<file path="src/rtl/acc_sched_pkg.sv">
// acc_sched_pkg: shared types, default sizes and the round-robin picker used
// by the accumulator scheduler (acc_sched) and its datapath (acc_core).
//
// Contents:
//   state_t   - scheduler FSM states (IDLE, RUN, DONE)
//   DEF_NREQ  - default number of requesters
//   DEF_W     - default operand / accumulator width
//   MAX_NREQ  - largest supported requester count (sizes the picker)
//   pick_t    - picker result: index plus found flag
//   rr_pick() - first set request bit at or after a pointer, wrapping at nreq
package acc_sched_pkg;

    localparam int DEF_NREQ = 4;
    localparam int DEF_W    = 8;
    localparam int MAX_NREQ = 16;

    typedef enum logic [1:0] {
        IDLE = 2'd0,
        RUN  = 2'd1,
        DONE = 2'd2
    } state_t;

    typedef struct packed {
        logic [3:0] idx;
        logic       found;
    } pick_t;

    // Scan offsets 0..nreq-1 from ptr; the first hit wins, so ptr itself has
    // the highest priority and ptr-1 the lowest.
    function automatic pick_t rr_pick(input logic [MAX_NREQ-1:0] req,
                                      input logic [3:0]          ptr,
                                      input int                  nreq);
        pick_t r;
        int    j;
        r = '0;
        for (int i = 0; i < MAX_NREQ; i++) begin
            if (i < nreq) begin
                j = int'(ptr) + i;
                if (j >= nreq) j = j - nreq;
                if (!r.found && req[j[3:0]]) begin
                    r.found = 1'b1;
                    r.idx   = j[3:0];
                end
            end
        end
        return r;
    endfunction

endpackage

</file>
<file path="src/rtl/acc_core.sv">
// acc_core: the shared W-bit accumulator register.
//
// Ports:
//   clk, rst - clock and synchronous active-high reset
//   clr      - load zero (start of a new burst); wins over en
//   en       - add din into the accumulator this cycle
//   din      - operand
//   acc      - accumulator value
//   sat      - (only with ACC_SAT_EN) sticky saturation flag, cleared by clr
//
// Build option ACC_SAT_EN: the add clamps at 2^W-1 instead of wrapping.
module acc_core
    import acc_sched_pkg::*;
#(
    parameter int W = DEF_W
) (
    input  logic         clk,
    input  logic         rst,
    input  logic         clr,
    input  logic         en,
    input  logic [W-1:0] din,
`ifdef ACC_SAT_EN
    output logic         sat,
`endif
    output logic [W-1:0] acc
);

    // Returns {overflow, result}; result is clamped when ACC_SAT_EN is set.
    function automatic logic [W:0] add_op(input logic [W-1:0] a,
                                          input logic [W-1:0] b);
        logic [W:0] s;
        s = {1'b0, a} + {1'b0, b};
`ifdef ACC_SAT_EN
        if (s[W]) s[W-1:0] = '1;
`endif
        return s;
    endfunction

    logic [W:0] sum;
    assign sum = add_op(acc, din);

    always_ff @(posedge clk) begin
        if (rst) begin
            acc <= '0;
`ifdef ACC_SAT_EN
            sat <= 1'b0;
`endif
        end else if (clr) begin
            acc <= '0;
`ifdef ACC_SAT_EN
            sat <= 1'b0;
`endif
        end else if (en) begin
            acc <= sum[W-1:0];
`ifdef ACC_SAT_EN
            if (sum[W]) sat <= 1'b1;
`endif
        end
    end

`ifndef ACC_SAT_EN
    // Carry out is simply dropped in the wrapping build.
    logic unused_carry;
    assign unused_carry = sum[W];
`endif

endmodule

</file>
<file path="src/rtl/acc_sched.sv">
// acc_sched: round-robin scheduler sharing one accumulator among NREQ
// requesters. A granted requester streams a valid/ready/last burst; the sum
// is presented with the requester index on the result port.
//
// Ports:
//   clk, rst   - clock, synchronous active-high reset
//   req_valid  - per-requester operand valid
//   req_data   - operands, requester i at [i*W +: W]
//   req_last   - per-requester end-of-burst marker
//   req_ready  - one-hot ready to the granted requester while in RUN
//   res_valid  - result available (DONE)
//   res_data   - burst sum
//   res_sat    - (only with ACC_SAT_EN) burst saturated
//   res_id     - requester that owns the result
//   res_ready  - result consumer accepts
//   busy       - scheduler not idle
//
// Build option ACC_SAT_EN: saturating accumulate plus res_sat output.
module acc_sched
    import acc_sched_pkg::*;
#(
    parameter int NREQ = DEF_NREQ,
    parameter int W    = DEF_W,
    parameter int IDW  = $clog2(NREQ)
) (
    input  logic              clk,
    input  logic              rst,
    input  logic [NREQ-1:0]   req_valid,
    input  logic [NREQ*W-1:0] req_data,
    input  logic [NREQ-1:0]   req_last,
    output logic [NREQ-1:0]   req_ready,
    output logic              res_valid,
    output logic [W-1:0]      res_data,
`ifdef ACC_SAT_EN
    output logic              res_sat,
`endif
    output logic [IDW-1:0]    res_id,
    input  logic              res_ready,
    output logic              busy
);

    state_t         state;
    logic [IDW-1:0] grant;
    logic [IDW-1:0] rr_ptr;
    pick_t          pick;
    logic [W-1:0]   g_data;
    logic           beat;
    logic           clr;

    assign pick   = rr_pick(MAX_NREQ'(req_valid), 4'(rr_ptr), NREQ);
    assign g_data = req_data[grant*W +: W];
    assign beat   = (state == RUN) && req_valid[grant];
    assign clr    = (state == IDLE) && pick.found;
    assign busy   = (state != IDLE);

    // Upper picker index bits are constant zero for small NREQ.
    logic unused_pick;
    assign unused_pick = ^pick.idx;

    always_comb begin
        req_ready = '0;
        if (state == RUN) req_ready[grant] = 1'b1;
    end

    // The accumulator is not touched in DONE, so it holds the final burst
    // sum for as long as the result waits; it doubles as the result register.
    acc_core #(.W(W)) u_core (
        .clk (clk),
        .rst (rst),
        .clr (clr),
        .en  (beat),
        .din (g_data),
`ifdef ACC_SAT_EN
        .sat (res_sat),
`endif
        .acc (res_data)
    );

    always_ff @(posedge clk) begin
        if (rst) begin
            state     <= IDLE;
            grant     <= '0;
            rr_ptr    <= '0;
            res_valid <= 1'b0;
            res_id    <= '0;
        end else begin
            case (state)
                IDLE: begin
                    if (pick.found) begin
                        grant <= pick.idx[IDW-1:0];
                        state <= RUN;
                    end
                end
                RUN: begin
                    if (beat && req_last[grant]) begin
                        state     <= DONE;
                        res_valid <= 1'b1;
                        res_id    <= grant;
                    end
                end
                DONE: begin
                    if (res_ready) begin
                        state     <= IDLE;
                        res_valid <= 1'b0;
                        // Served requester drops to lowest priority.
                        rr_ptr    <= (grant == IDW'(NREQ - 1)) ? '0 : grant + 1'b1;
                    end
                end
                default: state <= IDLE;
            endcase
        end
    end

endmodule

</file>
<file path="config.mk">
export PLATFORM = asap7
export DESIGN_NAME = acc_sched
export DESIGN_NICKNAME = d
export VERILOG_FILES = /design/src/rtl/acc_sched_pkg.sv /design/src/rtl/acc_core.sv /design/src/rtl/acc_sched.sv
export SDC_FILE = /design/constraint.sdc
export NUM_CORES = 1
export LEC_CHECK = 0
export ABC_AREA = 1
export BUFFER_PORTS_ARGS = -buffer_cell BUFx4_ASAP7_75t_R
export CORE_MARGIN = 2
export CORE_UTILIZATION = 26
export CORNER = TC
export DETAILED_ROUTE_END_ITERATION = 7
export PLACE_DENSITY = 0.56
export SLEW_MARGIN = 20
export SYNTH_ARGS = -nofsm -noshare
export SYNTH_HDL_FRONTEND = slang
export SYNTH_SLANG_ARGS = --single-unit
</file>
<file path="constraint.sdc">
# times in ps, capacitances in fF
create_clock -name clk -period 400 [get_ports clk]
set_input_delay 60 -clock clk [delete_from_list [all_inputs] [get_ports clk]]
set_output_delay 60 -clock clk [all_outputs]
set_load 3 [all_outputs]
</file>
## Yosys cells after proc, flatten, opt, wreduce, memory -nomap -nowiden

Index checks and enable logic that the tools add are counted.

| storage, ports and cells | value |
|---|---|
| memory bits (read-only) | 0 |
| input port bits | 43 |
| memories kept | 0 |
| output and inout bits | 16 |
| latch bits | 0 |
| bits in registers | 17 |
| word-level logic and storage cells | 82 |
| memory bits (writable) | 0 |

| cells by class | value |
|---|---|
| $lt $le $gt $ge | 10 |
| equal/unequal tests | 6 |
| muxes and demuxes | 31 |
| div/mod/pow operators | 0 |
| multiply operators | 0 |
| shifts and indexed selects | 1 |
| $add $sub $neg | 9 |
| bitwise gates (word level) | 0 |
| reductions and logical operators | 19 |

Operator list:

| kind | number |
|---|---|
| indexed part select 32 x 6 -> 8 bit | 1 |
| < comparator 4 x 5 -> 1 bit, second input constant | 4 |
| 2-to-1 mux 4 bit | 5 |
| binary-select mux 1 bit (select 4 bit) | 4 |
| 2-to-1 mux 3 bit | 4 |
| subtractor 3 x 3 -> 4 bit, second input constant | 3 |
| greater-or-equal comparator 3 bit, second input constant | 3 |
| 2-to-1 mux 1 bit | 9 |
| adder 8 bit | 1 |
| 2-to-1 mux 2 bit | 4 |
| logical AND 1 bit | 7 |
| adder 2 x 2 -> 3 bit, second input constant | 2 |
| one-hot mux 2 bit (3 select lines) | 1 |
| AND reduction 2 bit | 3 |
| AND reduction 3 bit | 2 |
| binary-select mux 1 bit (select 2 bit) | 2 |
| equality test 2 bit, second input constant | 2 |
| inequality test 2 bit, second input constant | 2 |
| nonzero test 2 bit | 2 |
| subtractor 2 x 3 -> 4 bit, second input constant | 1 |
| adder 2 x 1 -> 3 bit, second input constant | 1 |
| greater-or-equal comparator 2 x 3 -> 1 bit, second input constant | 1 |
| zero test 1 bit | 3 |
| < comparator 2 x 3 -> 1 bit, second input constant | 1 |
| 8 further kinds | 8 |

## Longest topological paths before layout

Gate-level depths: netlist of run 1.

| logic depth | value |
|---|---|
| depth in word-level cells | 16 |
| gate-level depth with buffers | 13 |
| depth with buffers taken out | 12 |

## Hierarchy

Synthesis of run 1 repeated with hierarchy kept, for this count alone.

| second synthesis, totals | value |
|---|---|
| cells, all modules | 243 |
| area, all modules | 27.746 µm² |

Modules (own cells, without submodules):

| module | seq. area each (µm²) | instances | cells an instance | area an instance (µm²) |
|---|---|---|---|---|
| acc_sched | 2.624 | 1 | 148 | 16.461 |
| acc_core | 2.333 | 1 | 95 | 11.285 |

## Least setup slack after synthesis of run 1

OpenSTA, ideal clock, no wires.

| path | value |
|---|---|
| path kind | register -> register |
| start point | reg grant[0] |
| end point | reg u_core.acc[4] |
| arrival | 303.3 ps |
| path slack | 79.1 ps |
| library setup time | 17.6 ps |
| buffers on the path | 1 |
| cell stages (with the launch flop) | 11 |
| cells stage by stage | DFFHQNx1 > BUFx3 > NAND2x1 > AOI21x1 > OR2x2 > FAx1 > INVx1 > NAND3x1 > AOI21x1 > XOR2x2 > OA21x2 |

| between the ends | value |
|---|---|
| word-level cells in the longest chain between the ends | 3 |
| elaborated cells between the ends (all ways) | 5 |
| those cells by class | add/sub (1); shift (1); mux (2); reduce/logical (1) |

RTL lines:

| item | RTL line | source |
|---|---|---|
| start, declared | acc_sched.sv:43 | `logic [IDW-1:0] grant;` |
| start signal, assigned | acc_sched.sv:90 | `grant <= pick.idx[IDW-1:0];` |
| branches (longest 3 deep; another with adder 8 bit) | -- |  |
| end signal, assigned | acc_core.sv:54 | `acc <= sum[W-1:0];` |
| end, declared | acc_core.sv:25 | `output logic [W-1:0] acc` |

Several ways; the timed one is not identified. The select of a mux whose other input is x is not followed.
A chain may end at the register's enable or synchronous reset.

## Worst setup path after layout of run 1

Same ends and word-level chain as after synthesis.

==> results of run 1 <==
-- area by class of cell --
type | count | area share [%]
tap | 72 | 6.063
multi-input combinational | 175 | 54.15
timing repair buffer | 62 | 18.27
clock buffer | 4 | 1.221
sequential | 17 | 14.32
inverter | 42 | 5.979
-- state kept, by name, indices dropped and copies added, names as in the netlist --
register / cells
rr_ptr: 2
res_valid: 1
res_id: 2
grant: 2
state: 2
u_core.acc: 8
-- routing by layer --
metal / routed length [µm] / global-route usage [%] / vias to the layer above
M3: 281 / 7.339 / 84
M7: 0 / 0 / -
M1: - / - / 891
M5: 28 / 1.455 / 0
M2: 285 / 9.134 / 1095
M6: 0 / 0 / 0
M4: 55 / 1.662 / 24
-- cells in the final DEF, fill, tap and decap left out, types with 4 or more instances in the layout --
cell                  instances
BUFx4_ASAP7_75t_R            58
NAND2x1_ASAP7_75t_R          38
INVx1_ASAP7_75t_R            36
AOI21x1_ASAP7_75t_R          24
NOR2x1_ASAP7_75t_R           20
DFFHQNx1_ASAP7_75t_R         17
OAI21x1_ASAP7_75t_R          16
OA21x2_ASAP7_75t_R           12
AO21x1_ASAP7_75t_R           12
AND3x1_ASAP7_75t_R            6
NOR2x2_ASAP7_75t_R            5
OR3x1_ASAP7_75t_R             5
AND2x2_ASAP7_75t_R            5
NOR3x1_ASAP7_75t_R            5
OR2x2_ASAP7_75t_R             4
-- path summary, 6_finish.rpt --
check	startpoint	to	slack, ps	cells after the start
setup reg to reg	grant[0]$_SDFFE_PP0P_	u_core.acc[4]$_SDFFE_PP0P_	54	10
setup / recovery	grant[0]$_SDFFE_PP0P_	u_core.acc[4]$_SDFFE_PP0P_	54	10
hold reg to reg	u_core.acc[1]$_SDFFE_PP0P_	u_core.acc[1]$_SDFFE_PP0P_	65	2
hold / removal	rst	state[0]$_SDFFE_PP0P_	25	2
-- metrics by stage --
step / instance area (µm²) / util (%) / hold slack (ps) / power [mW] / setup slack (ps)
after CTS: 34.63 / 35.47 / 24.46 / 0.2017 / 52.91
after global placement: 34.20 / 35.04 / 66.00 / 0.1669 / 57.32
final: 34.63 / 35.47 / 24.67 / 0.2003 / 53.58
after global routing: 34.63 / 35.47 / 22.98 / 0.2079 / 37.11
after floorplan: 26.56 / - / 54.71 / 0.1425 / 79.13
after detailed placement: 34.20 / 35.04 / 66.89 / 0.1670 / 53.23
-- kinds of logic (layout without fill, tap and decap cells) --
family | after synthesis | in the layout | synth area share, %
AO/OA/AOI/OAI | 75 | 75 | 31.83
flip-flops | 17 | 17 | 18.66
AND/OR/NAND/NOR | 93 | 93 | 34.30
buffers and inverters | 47 | 108 | 10.76
XOR/XNOR | 6 | 6 | 3.677
adder cells (fa/ha/maj) | 1 | 1 | 0.7684
-- power by group --
| part | switching (mW) | internal [mW] | total (mW) |
|---|---|---|---|
| sequential | 0.00338 | 0.0557 | 0.0591 |
| clock | 0.0182 | 0.0182 | 0.0364 |
| combinational | 0.0584 | 0.0464 | 0.105 |
| total | 0.0800 | 0.120 | 0.200 |
==> results, run 1 <==
- The area of the multi-input gates is 18.75 µm².
- The first global-routing pass estimated 1.036 mm of wire.
- The category of cells accounting for the largest share of critical-path delay is flip-flops.
- The number of maximum-capacitance violations is 0.
- Power spread over the standard cell area amounts to 5784 nW/µm².
- The filler cells instantiated in the layout total 503.
- The top cell type by area accounts for 18.66% of the synthesized area.
- Sorting the synthesized cells by how often they occur yields NAND2x1_ASAP7_75t_R, INVx1_ASAP7_75t_R, AOI21x1_ASAP7_75t_R, NOR2x1_ASAP7_75t_R, DFFHQNx1_ASAP7_75t_R.
- Entering global routing, the biggest net connects 15 pins.
- The post-CTS resize count is 0.
- For the final database, setup skew stands at 3.473 ps.
- The number of cell rows is 36.
- Using the TritonRoute via totals, the vias-per-cell ratio works out to 5.629.
- The number of I/O port buffers is 58.
- The final HPWL from detailed placement is 563 µm.
- Setup repair after global routing left no endpoint under its margin.
- The floorplan step defined a die boundary enclosing 199.0 µm².
- The kind of capture point of the worst setup path is a flop.
- Among all cell types in the netlist, the one instantiated most often is NAND2x1_ASAP7_75t_R.
- The maximum net fanout on the critical path is 14.
- The total iterations of the first detailed-routing run is 2.
- The clock reaches the later pin of the worst-skew pair after 47 ps.
- The maximum number of buffers from clock root to sink is 2.
- The largest individual stage delay along the critical path comes from the cell DFFHQNx1_ASAP7_75t_R.
- Summed over all instances, the cell type with the most area after synthesis is DFFHQNx1_ASAP7_75t_R.
- The worst setup path is launched from a flop.
- Traced cell by cell, the critical path runs through INVx4 -> NAND2x1 -> AOI21x1 -> OR2x2 -> FAx1 -> INVx1 -> NAND3x1 -> AOI21x1 -> XOR2x2 -> OA21x2.
- Clock-pin slew was measured on the worst setup and hold paths at 35 ps.
- TritonCTS built the clock tree.
- For this run, the number of standard cells in the final layout without fillers is 372.
- The worst path required time is 440 ps.
- The buffers inserted during post-CTS setup optimization is 0.
- For this run, the number of Yosys warnings is 1.
- The worst voltage drop across the vdd grid is 1.128 mV.
- For this configuration, the core starts out at a cell density of 27.21%.
- For this block, the via count after detailed routing is 2094.
- Among all flip-flop cells after synthesis, the most frequent one is DFFHQNx1_ASAP7_75t_R.
- Clock tree synthesis selected as its root buffer the cell BUFx2_ASAP7_75t_R.
- Compared with the post-synthesis result, the final layout area differs by 30.35%.
- The number of cells produced by synthesis is 239.
- Pin placement for this block handled 59 I/O pins.
- The number of library cell types mapped by synthesis is 35.
- The maximum cell stage delay along the critical path is 89 ps.
- After routing, the total negative slack on setup checks comes to 0 ps.
- The die is 14.11 µm wide.
- The number of pins exceeding their max-slew limit in the final report is 0.
- The combined buffer and inverter count along the critical path is 2.
- The post-synthesis register bit count is 17.
- The overall die height is 14.11 µm.
- The number of hold buffers added after cts is 0.
- Of the synthesized area, sequential elements account for 18.66%.
- In this run the static leakage power is 31.51 nW.
- For this design, the sink count on the clock tree is 17.
- The number of nets at the end of the flow is 345.
- CTS built an H-tree with a depth of 1.
- The core footprint is 97.63 µm².
- The class of the worst hold path is in -> reg.
- The cell area after technology mapping is 26.57 µm².
- The number of antenna diodes is 0.
- After global routing the overflow that remains totals 0.
- In the synthesized netlist the async set-or-reset flop fraction comes to 0%.
- The critical path data arrival time is 386 ps.
- The storage element area is 4.957 µm².
- After detailed routing, the average wire length per cell comes to 1.750 µm.
- The slew of the pin with the lowest slew margin is 86.61 ps.
- Measured against its own limit, the worst slew margin works out to 72.94%.
- Setup violations remaining at the end of the flow were counted as 0.
- The number of endpoints with negative hold slack in the final report is 0.
- The critical path is of the reg -> reg type.
- Timing would allow up to 2887 MHz.
- The number of buffers added by the clock tree synthesis step is 3.
- The via count of the first global-routing pass is 2108.
- The global router's overall resource usage is 4.007%.
- The first routing iteration left 20 violations.
- The flow ran to the end, and the final reports show no timing, DRC or antenna violations.
- The total DRC errors in the routed layout is 0.
- Yosys attributes the largest share of cell area to DFFHQNx1_ASAP7_75t_R, NAND2x1_ASAP7_75t_R, AOI21x1_ASAP7_75t_R.
- The fraction of the cycle the final worst path needs is 86.61%.
- The share of final-layout standard cells stronger than drive strength 1 is 37.33%.
- The net count after synthesis is 283.
- Among the stages of the critical path, the cell type that occurs most often is AOI21x1_ASAP7_75t_R.
- The time the worst path needs with I/O delays and setup is 346.4 ps.
- The number of antenna-violating nets in the routed design is 0.
- Wires add up to 651 µm.
- The congestion estimate from routability-driven global placement came to 0.5236.
- The average footprint of a synthesized cell is 0.1112 µm².
- The number of placed instances, taps included, is 368.
No activity file was read; power rests on OpenSTA's default activity.
==> inputs of run 2 (changes only) <==
Settings changed: CORE_UTILIZATION 26 to 42, PLACE_DENSITY 0.56 to 0.76.
==> run 2 against run 1 <==
Compared with the run above:
- critical path depth grew 1
- fmax down 0.38%
- clock power shrank 26%
- total power down 5.3%
- sequential power grew 1%
- count of clock-buffer cells in the layout unchanged
- combinational power about the same
- largest cell class unchanged
==> results, run 2 (synthesis gave the netlist of run 1 again) <==
- The library cell used most frequently in the layout, excluding fill and tap cells, is BUFx4_ASAP7_75t_R.
- The initial core utilization is 44.57%.
- The worst setup path is captured at a flop.
- The path type of the worst setup path is reg -> reg.
- The clock sink count is 17.
- For this run, the post-layout net count is 344.
- The number of antenna diodes is 0.
- In this run the standard cell core region covers 59.60 µm².
- The class of the worst hold path is in -> reg.
- Using the TritonRoute via totals, the vias-per-cell ratio works out to 6.006.
- The fraction of the cycle the final worst path needs is 86.94%.
- The worst-case IR drop observed on VDD is 1.467 mV.
- In this run the most critical hold path is launched from rst.
- The launching point of the worst reg2reg path is grant[0]$_SDFFE_PP0P_.
- The launching element type of the critical path is a flop.
- The clock edge transition at the registers on the reported setup and hold paths is 32 ps.
- Along the worst path, the maximum fanout reaches 14.
- The critical path data arrival time is 383 ps.
- In this run the vertical extent of the chip is 11.95 µm.
- The wire length on M3 is 238 µm.
- In the layout the commonest cells are BUFx4_ASAP7_75t_R, NAND2x1_ASAP7_75t_R, INVx1_ASAP7_75t_R.
- The aggregate global routing overflow is 0.
- The worst hold path passes through 2 cells.
- The detailed router finished its first iteration with 16 violations.
- The first-pass GRT wire length is 979 µm.
- The detail route stage leaves a number of antenna-violating nets equal to 0.
- TritonCTS built the clock tree.
- The number of hold buffers added after cts is 0.
- The post-layout instance count excluding filler cells is 355.
- The final route contains 2132 vias.
- In this run the critical register-to-register path is captured at u_core.acc[4]$_SDFFE_PP0P_.
- The worst slew margin relative to its limit is 71.01%.
- The buffers inserted during post-CTS setup optimization is 0.
- The number of endpoints with negative hold slack in the final report is 0.
- At the placement stage, the worst setup path has a slack of 54.31 ps.
- The number of cell rows is 28.
- In this design, the stage delay of the slowest critical-path cell is 87 ps.
- The number of clock buffers added by TritonCTS is 3.
- The number of maximum-capacitance violations is 0.
- The run finished with clean final reports.
- The slew of the pin with the lowest slew margin is 92.78 ps.
- The signal on the critical path passes through INVx4 -> NAND2x1 -> AOI21x1 -> OAI21x1 -> INVx1 -> FAx1 -> INVx1 -> NAND3x1 -> AOI21x1 -> XOR2x2 -> OA21x2.
- The setup slack of the most critical reg-to-reg path is 52 ps.
- The detailed-routing wirelength on M2 is 270 µm.
- The floorplan step set the die width to 11.95 µm.
- The clock reaches the later pin of the worst-skew pair after 46 ps.
- Setup violations remaining at the end of the flow were counted as 0.
- The number of pins exceeding their max-slew limit in the final report came to 0.
- The total negative slack is 0 ps.
- The register ranked first by flip-flop count is u_core.acc.
- For this design, the slowest cell found on the critical path is DFFHQNx1_ASAP7_75t_R.
- The floorplan step defined a die boundary enclosing 142.9 µm².
- The via count of the first global-routing pass is 1994.
- The leakage power of the design is 30.94 nW.
- Cells with a size suffix above 1 make up 37.12% of the layout.
- In this run the count of I/O pins placed on the die edge is 59.
- Dividing total power by cell area gives a power density of 5601 nW/µm².
- The area added between synthesis and finish is 27.55%.
- CTS built an H-tree with a depth of 1.
- The maximum number of buffers from clock root to sink is 2.
- The count of buffers added on input and output ports is 58.
- The global router's overall resource usage is 5.334%.
- The register with the most flip-flops in the layout has 8 of them.
- The final critical-path setup slack is 52.25 ps.
- The total DRC errors in the routed layout is 0.
- Post-CTS repair changed the size of 0 cells.
- The worst path required time is 436 ps.
- After detailed routing, the average wire length per cell comes to 1.732 µm.
- The routed design could run at a clock period as short as 347.8 ps.
- After detailed routing, the total wire length is 615 µm.
- The highest achievable clock rate is 2876 MHz.
- The largest net degree at the start of global routing is 15.
- The first detailed-routing pass took 2 iterations.
- The post-placement cell count is 351.
- For hold timing, the worst endpoint is state[1]$_SDFFE_PP0P_.
- The total M4 wirelength after detailed routing is 89 µm.
- CTS placed an instance of BUFx2_ASAP7_75t_R at the clock tree root.
- Setup repair after global routing left no endpoint under its margin.
- Measured in cells, the most critical reg-to-reg path has a length of 11.
- The number of filler instances in the final layout is 349.
- Detailed placement finished with a half-perimeter wire length of 528.3 µm.
- Routability-driven placement finished with a final weighted congestion of 0.5607.
- Clock skew on the completed layout was measured at 3.457 ps.
-- run 2: cell types whose count changed in the layout (fill, tap and decap cells not counted), sizes merged --
cell  delta
BUF      -1
-- run 2: where the power goes --
group,internal [mW],switching (mW),total (mW)
logic,0.0457,0.0572,0.103
registers,0.0558,0.00404,0.0598
clock network,0.0102,0.0169,0.0271
-- run 2: per-layer routing --
layer / vias up / part of all wire, % / GRT usage [%]
M2: 1108 / 44 / 12.75
M4: 17 / 14 / 3.057
M6: 0 / 0 / 0
M5: 0 / 2.6 / 1.350
M1: 888 / - / -
M3: 119 / 39 / 9.051
M7: - / 0 / 0
-- run 2: worst max path at each step --
stage | from | to | slack [ps]
2_1_floorplan | grant[0]$_SDFFE_PP0P_ | u_core.acc[4]$_SDFFE_PP0P_ | 79
3_5_place_dp | grant[0]$_SDFFE_PP0P_ | u_core.acc[4]$_SDFFE_PP0P_ | 54
4_1_cts | grant[0]$_SDFFE_PP0P_ | u_core.acc[4]$_SDFFE_PP0P_ | 52
3_3_place_gp | grant[0]$_SDFFE_PP0P_ | u_core.acc[4]$_SDFFE_PP0P_ | 59
5_1_grt | grant[0]$_SDFFE_PP0P_ | u_core.acc[4]$_SDFFE_PP0P_ | 35
6_report | grant[0]$_SDFFE_PP0P_ | u_core.acc[4]$_SDFFE_PP0P_ | 52
-- run 2: metrics by stage --
step	util, %	total power, mW	instance area, µm²	hold WS (ps)
finish	56.85	0.1898	33.88	27.23
global route	56.85	0.1968	33.88	26.48
CTS	56.85	0.1904	33.88	28.03
detailed placement	56.36	0.1654	33.59	66.66
global placement	56.36	0.1651	33.59	65.61
floorplan	-	0.1425	26.56	54.71
-- run 2: final cells by class --
| cell class | instances | area, µm² | share of cell area [%] |
|---|---|---|---|
| clock buffers | 4 | 0.2916 | 0.8606 |
| inverters | 42 | 2.070 | 6.110 |
| multi-input cells | 175 | 18.75 | 55.34 |
| flip-flops and latches | 17 | 4.957 | 14.63 |
| well taps | 56 | 1.633 | 4.819 |
| repair buffers | 61 | 6.182 | 18.24 |
-- run 2: worst max-delay path: cells and delay by family, from the launching register on --
| family | cells | cell delay (ps) |
|---|---|---|
| AND/OR/NAND/NOR | 2 | 44 |
| buffers and inverters | 3 | 72 |
| adder cells (fa/ha/maj) | 1 | 22 |
| AO/OA/AOI/OAI | 4 | 76 |
| XOR/XNOR | 1 | 35 |
| flip-flops | 1 | 87 |
==> inputs of run 3 (changes only) <==
Settings changed: MAX_ROUTING_LAYER from default to M5.
==> run 3 against run 2 <==
Compared with the run above:
- register-to-register slack improved by 2 ps
- combinational power about the same
- critical path depth unchanged
- wire length increased by 0.49%
- first-iteration DRC count increased by 63%
- cell count unchanged
- critical endpoint unchanged
- largest cell class unchanged
- highest routed layer unchanged
==> results, run 3 (synthesis gave the netlist of run 1 again) <==
- The core footprint is 59.60 µm².
- The initial core utilization is 44.57%.
- The root buffer cell chosen for the clock tree is BUFx2_ASAP7_75t_R.
- The overall via count from detail_route is 2110.
- The setup slack at placement is 55.68 ps.
- For the final routed database, the setup TNS stands at 0 ps.
- The share of final-layout standard cells stronger than drive strength 1 is 37.12%.
- The register with the most flip-flops in the layout has 8 of them.
- The leakage power of the design is 30.94 nW.
- The number of hold buffers added after cts is 0.
- Buffers inserted during clock tree synthesis total 3.
- Setup violations remaining at the end of the flow were counted as 0.
- The post-placement cell count is 351.
- In this run, the number of DRC markers left after iteration 0 of detailed routing was 26.
- Excluding fillers, the count of instances in the completed layout stands at 355.
- At the end of the flow, the number of nets in the layout was 344.
- The highest-delay cell along the critical path is DFFHQNx1_ASAP7_75t_R.
- The via count of the first global-routing pass is 2040.
- The worst path required time is 435 ps.
- The number of antenna-violating nets in the routed design is 0.
- The H-tree depth is 1.
- The number of top-level pins is 59.
- The largest net degree at the start of global routing is 15.
- The longest clock path from root to sink contains 2 buffers.
- The power per cell area is 5600 nW/µm².
- The number of endpoints with negative hold slack in the final report came to 0.
- Ranked by flip-flop count, first place goes to u_core.acc.
- The overall die height is 11.95 µm.
- Leaving out fill and tap cells, the most frequent cell in the layout is BUFx4_ASAP7_75t_R.
- The total DRC errors in the routed layout is 0.
- The routed length per instance is 1.741 µm.
- Using the TritonRoute via totals, the vias-per-cell ratio works out to 5.944.
- The maximum net fanout on the critical path is 7.
- The worst clock skew is 3.376 ps.
- For the worst-skew pair, the clock arrives at the later sink with an insertion delay of 45 ps.
- The number of I/O port buffers is 58.
- The flow ran to the end, and the final reports show no timing, DRC or antenna violations.
- The worst slew margin relative to its limit is 71.33%.
- After global routing the overflow that remains totals 0.
- Clock-pin slew was measured on the worst setup and hold paths at 32 ps.
- The post-CTS resize count is 0.
- The worst setup path is of the reg -> reg kind.
- The die is 11.95 µm wide.
- The number of cell rows is 28.
- Detailed placement ended at an HPWL of 539.7 µm.
- Compared with the post-synthesis result, the final layout area differs by 27.55%.
- The class of the worst hold path is in -> reg.
- The first global-routing pass estimated 976 µm of wire.
- The number of antenna diodes is 0.
- For this run, the top clock speed supported by timing is 2890 MHz.
- The category of cells accounting for the largest share of critical-path delay is flip-flops.
- The launching element type of the critical path is a flop.
- After clock tree synthesis, the setup repair step added 0 buffers.
- The worst-case IR drop observed on VDD is 1.477 mV.
- The floorplan step defined a die boundary enclosing 142.9 µm².
- TritonCTS built the clock tree.
- The time the worst path needs with I/O delays and setup is 346.0 ps.
- Setup repair after global routing left no endpoint under its margin.
- At the worst endpoint, the arrival time is 381 ps.
- The signal on the critical path passes through BUFx3 -> NAND2x1 -> AOI21x1 -> OAI21x1 -> INVx1 -> FAx1 -> INVx1 -> NAND3x1 -> AOI21x1 -> XOR2x2 -> OA21x2.
- The fraction of the cycle the final worst path needs is 86.51%.
- Setup slack on the critical path of the routed design comes to 53.98 ps.
- The kind of capture point of the worst setup path is a flop.
- The combined buffer and inverter count along the critical path is 3.
- At the pin with the least slew margin, the transition time is 91.74 ps.
- The global router's overall resource usage is 6.946%.
- The number of pins exceeding their max-slew limit in the final report is 0.
- On the worst path, the slowest cell contributes a delay of 84 ps.
- Max-cap violations in this run came to 0.
- The global placer's final weighted congestion is 0.5981.
- The clock sink count is 17.
- The detailed-route wire length is 618 µm.
- The first TritonRoute pass finished after 2 iterations.
- The top cell types in the final layout, fill and taps aside, are BUFx4_ASAP7_75t_R, NAND2x1_ASAP7_75t_R, INVx1_ASAP7_75t_R.
-- run 3: path summary, 6_finish.rpt --
kind | from | to | slack, ps | cells past startpoint
worst max-delay path | grant[0]$_SDFFE_PP0P_ | u_core.acc[4]$_SDFFE_PP0P_ | 54 | 11
worst min-delay path | rst | state[1]$_SDFFE_PP0P_ | 28 | 2
worst max register to register | grant[0]$_SDFFE_PP0P_ | u_core.acc[4]$_SDFFE_PP0P_ | 54 | 11
worst min register to register | u_core.acc[1]$_SDFFE_PP0P_ | u_core.acc[1]$_SDFFE_PP0P_ | 66 | 2
-- run 3: worst register-to-register path, stage by stage, from the launching register on --
cell                  delay, ps
DFFHQNx1_ASAP7_75t_R         84
BUFx3_ASAP7_75t_R            41
NAND2x1_ASAP7_75t_R          19
AOI21x1_ASAP7_75t_R          16
OAI21x1_ASAP7_75t_R          23
INVx1_ASAP7_75t_R            16
FAx1_ASAP7_75t_R             22
INVx1_ASAP7_75t_R            19
NAND3x1_ASAP7_75t_R          22
AOI21x1_ASAP7_75t_R          17
XOR2x2_ASAP7_75t_R           35
OA21x2_ASAP7_75t_R           20
-- run 3: cell type report --
type                       instances  area (µm²)
sequential                        17       4.957
multi-input combinational        175       18.75
timing repair buffer              61       6.182
tap                               56       1.633
inverter                          42       2.070
clock buffer                       4      0.2916
fill                             346       25.72
-- run 3: stage by stage --
stage                     utilization [%]  hold slack [ps]  power (mW)  cell area (µm²)
final                               56.85            28.08      0.1898            33.88
after floorplan                         -            54.71      0.1425            26.56
after detailed placement            56.36            66.72      0.1656            33.59
after global routing                56.85            25.49      0.1971            33.88
after CTS                           56.85            27.14      0.1908            33.88
after global placement              56.36            65.62      0.1651            33.59
-- run 3: layer usage --
layer | up-vias | routed length [µm] | global-route usage, %
M7 | - | 0 | -
M6 | 0 | 0 | -
M2 | 1096 | 261 | 12.44
M4 | 17 | 92 | 3.057
M3 | 109 | 241 | 9.073
M5 | 0 | 23 | 1.673
M1 | 888 | - | -
-- run 3: power by group --
part | internal, mW | total, mW | switching [mW] | leakage, nW
combinational | 0.0457 | 0.103 | 0.0574 | 26.9
clock | 0.0102 | 0.0269 | 0.0167 | 0.273
sequential | 0.0558 | 0.0597 | 0.00397 | 3.76
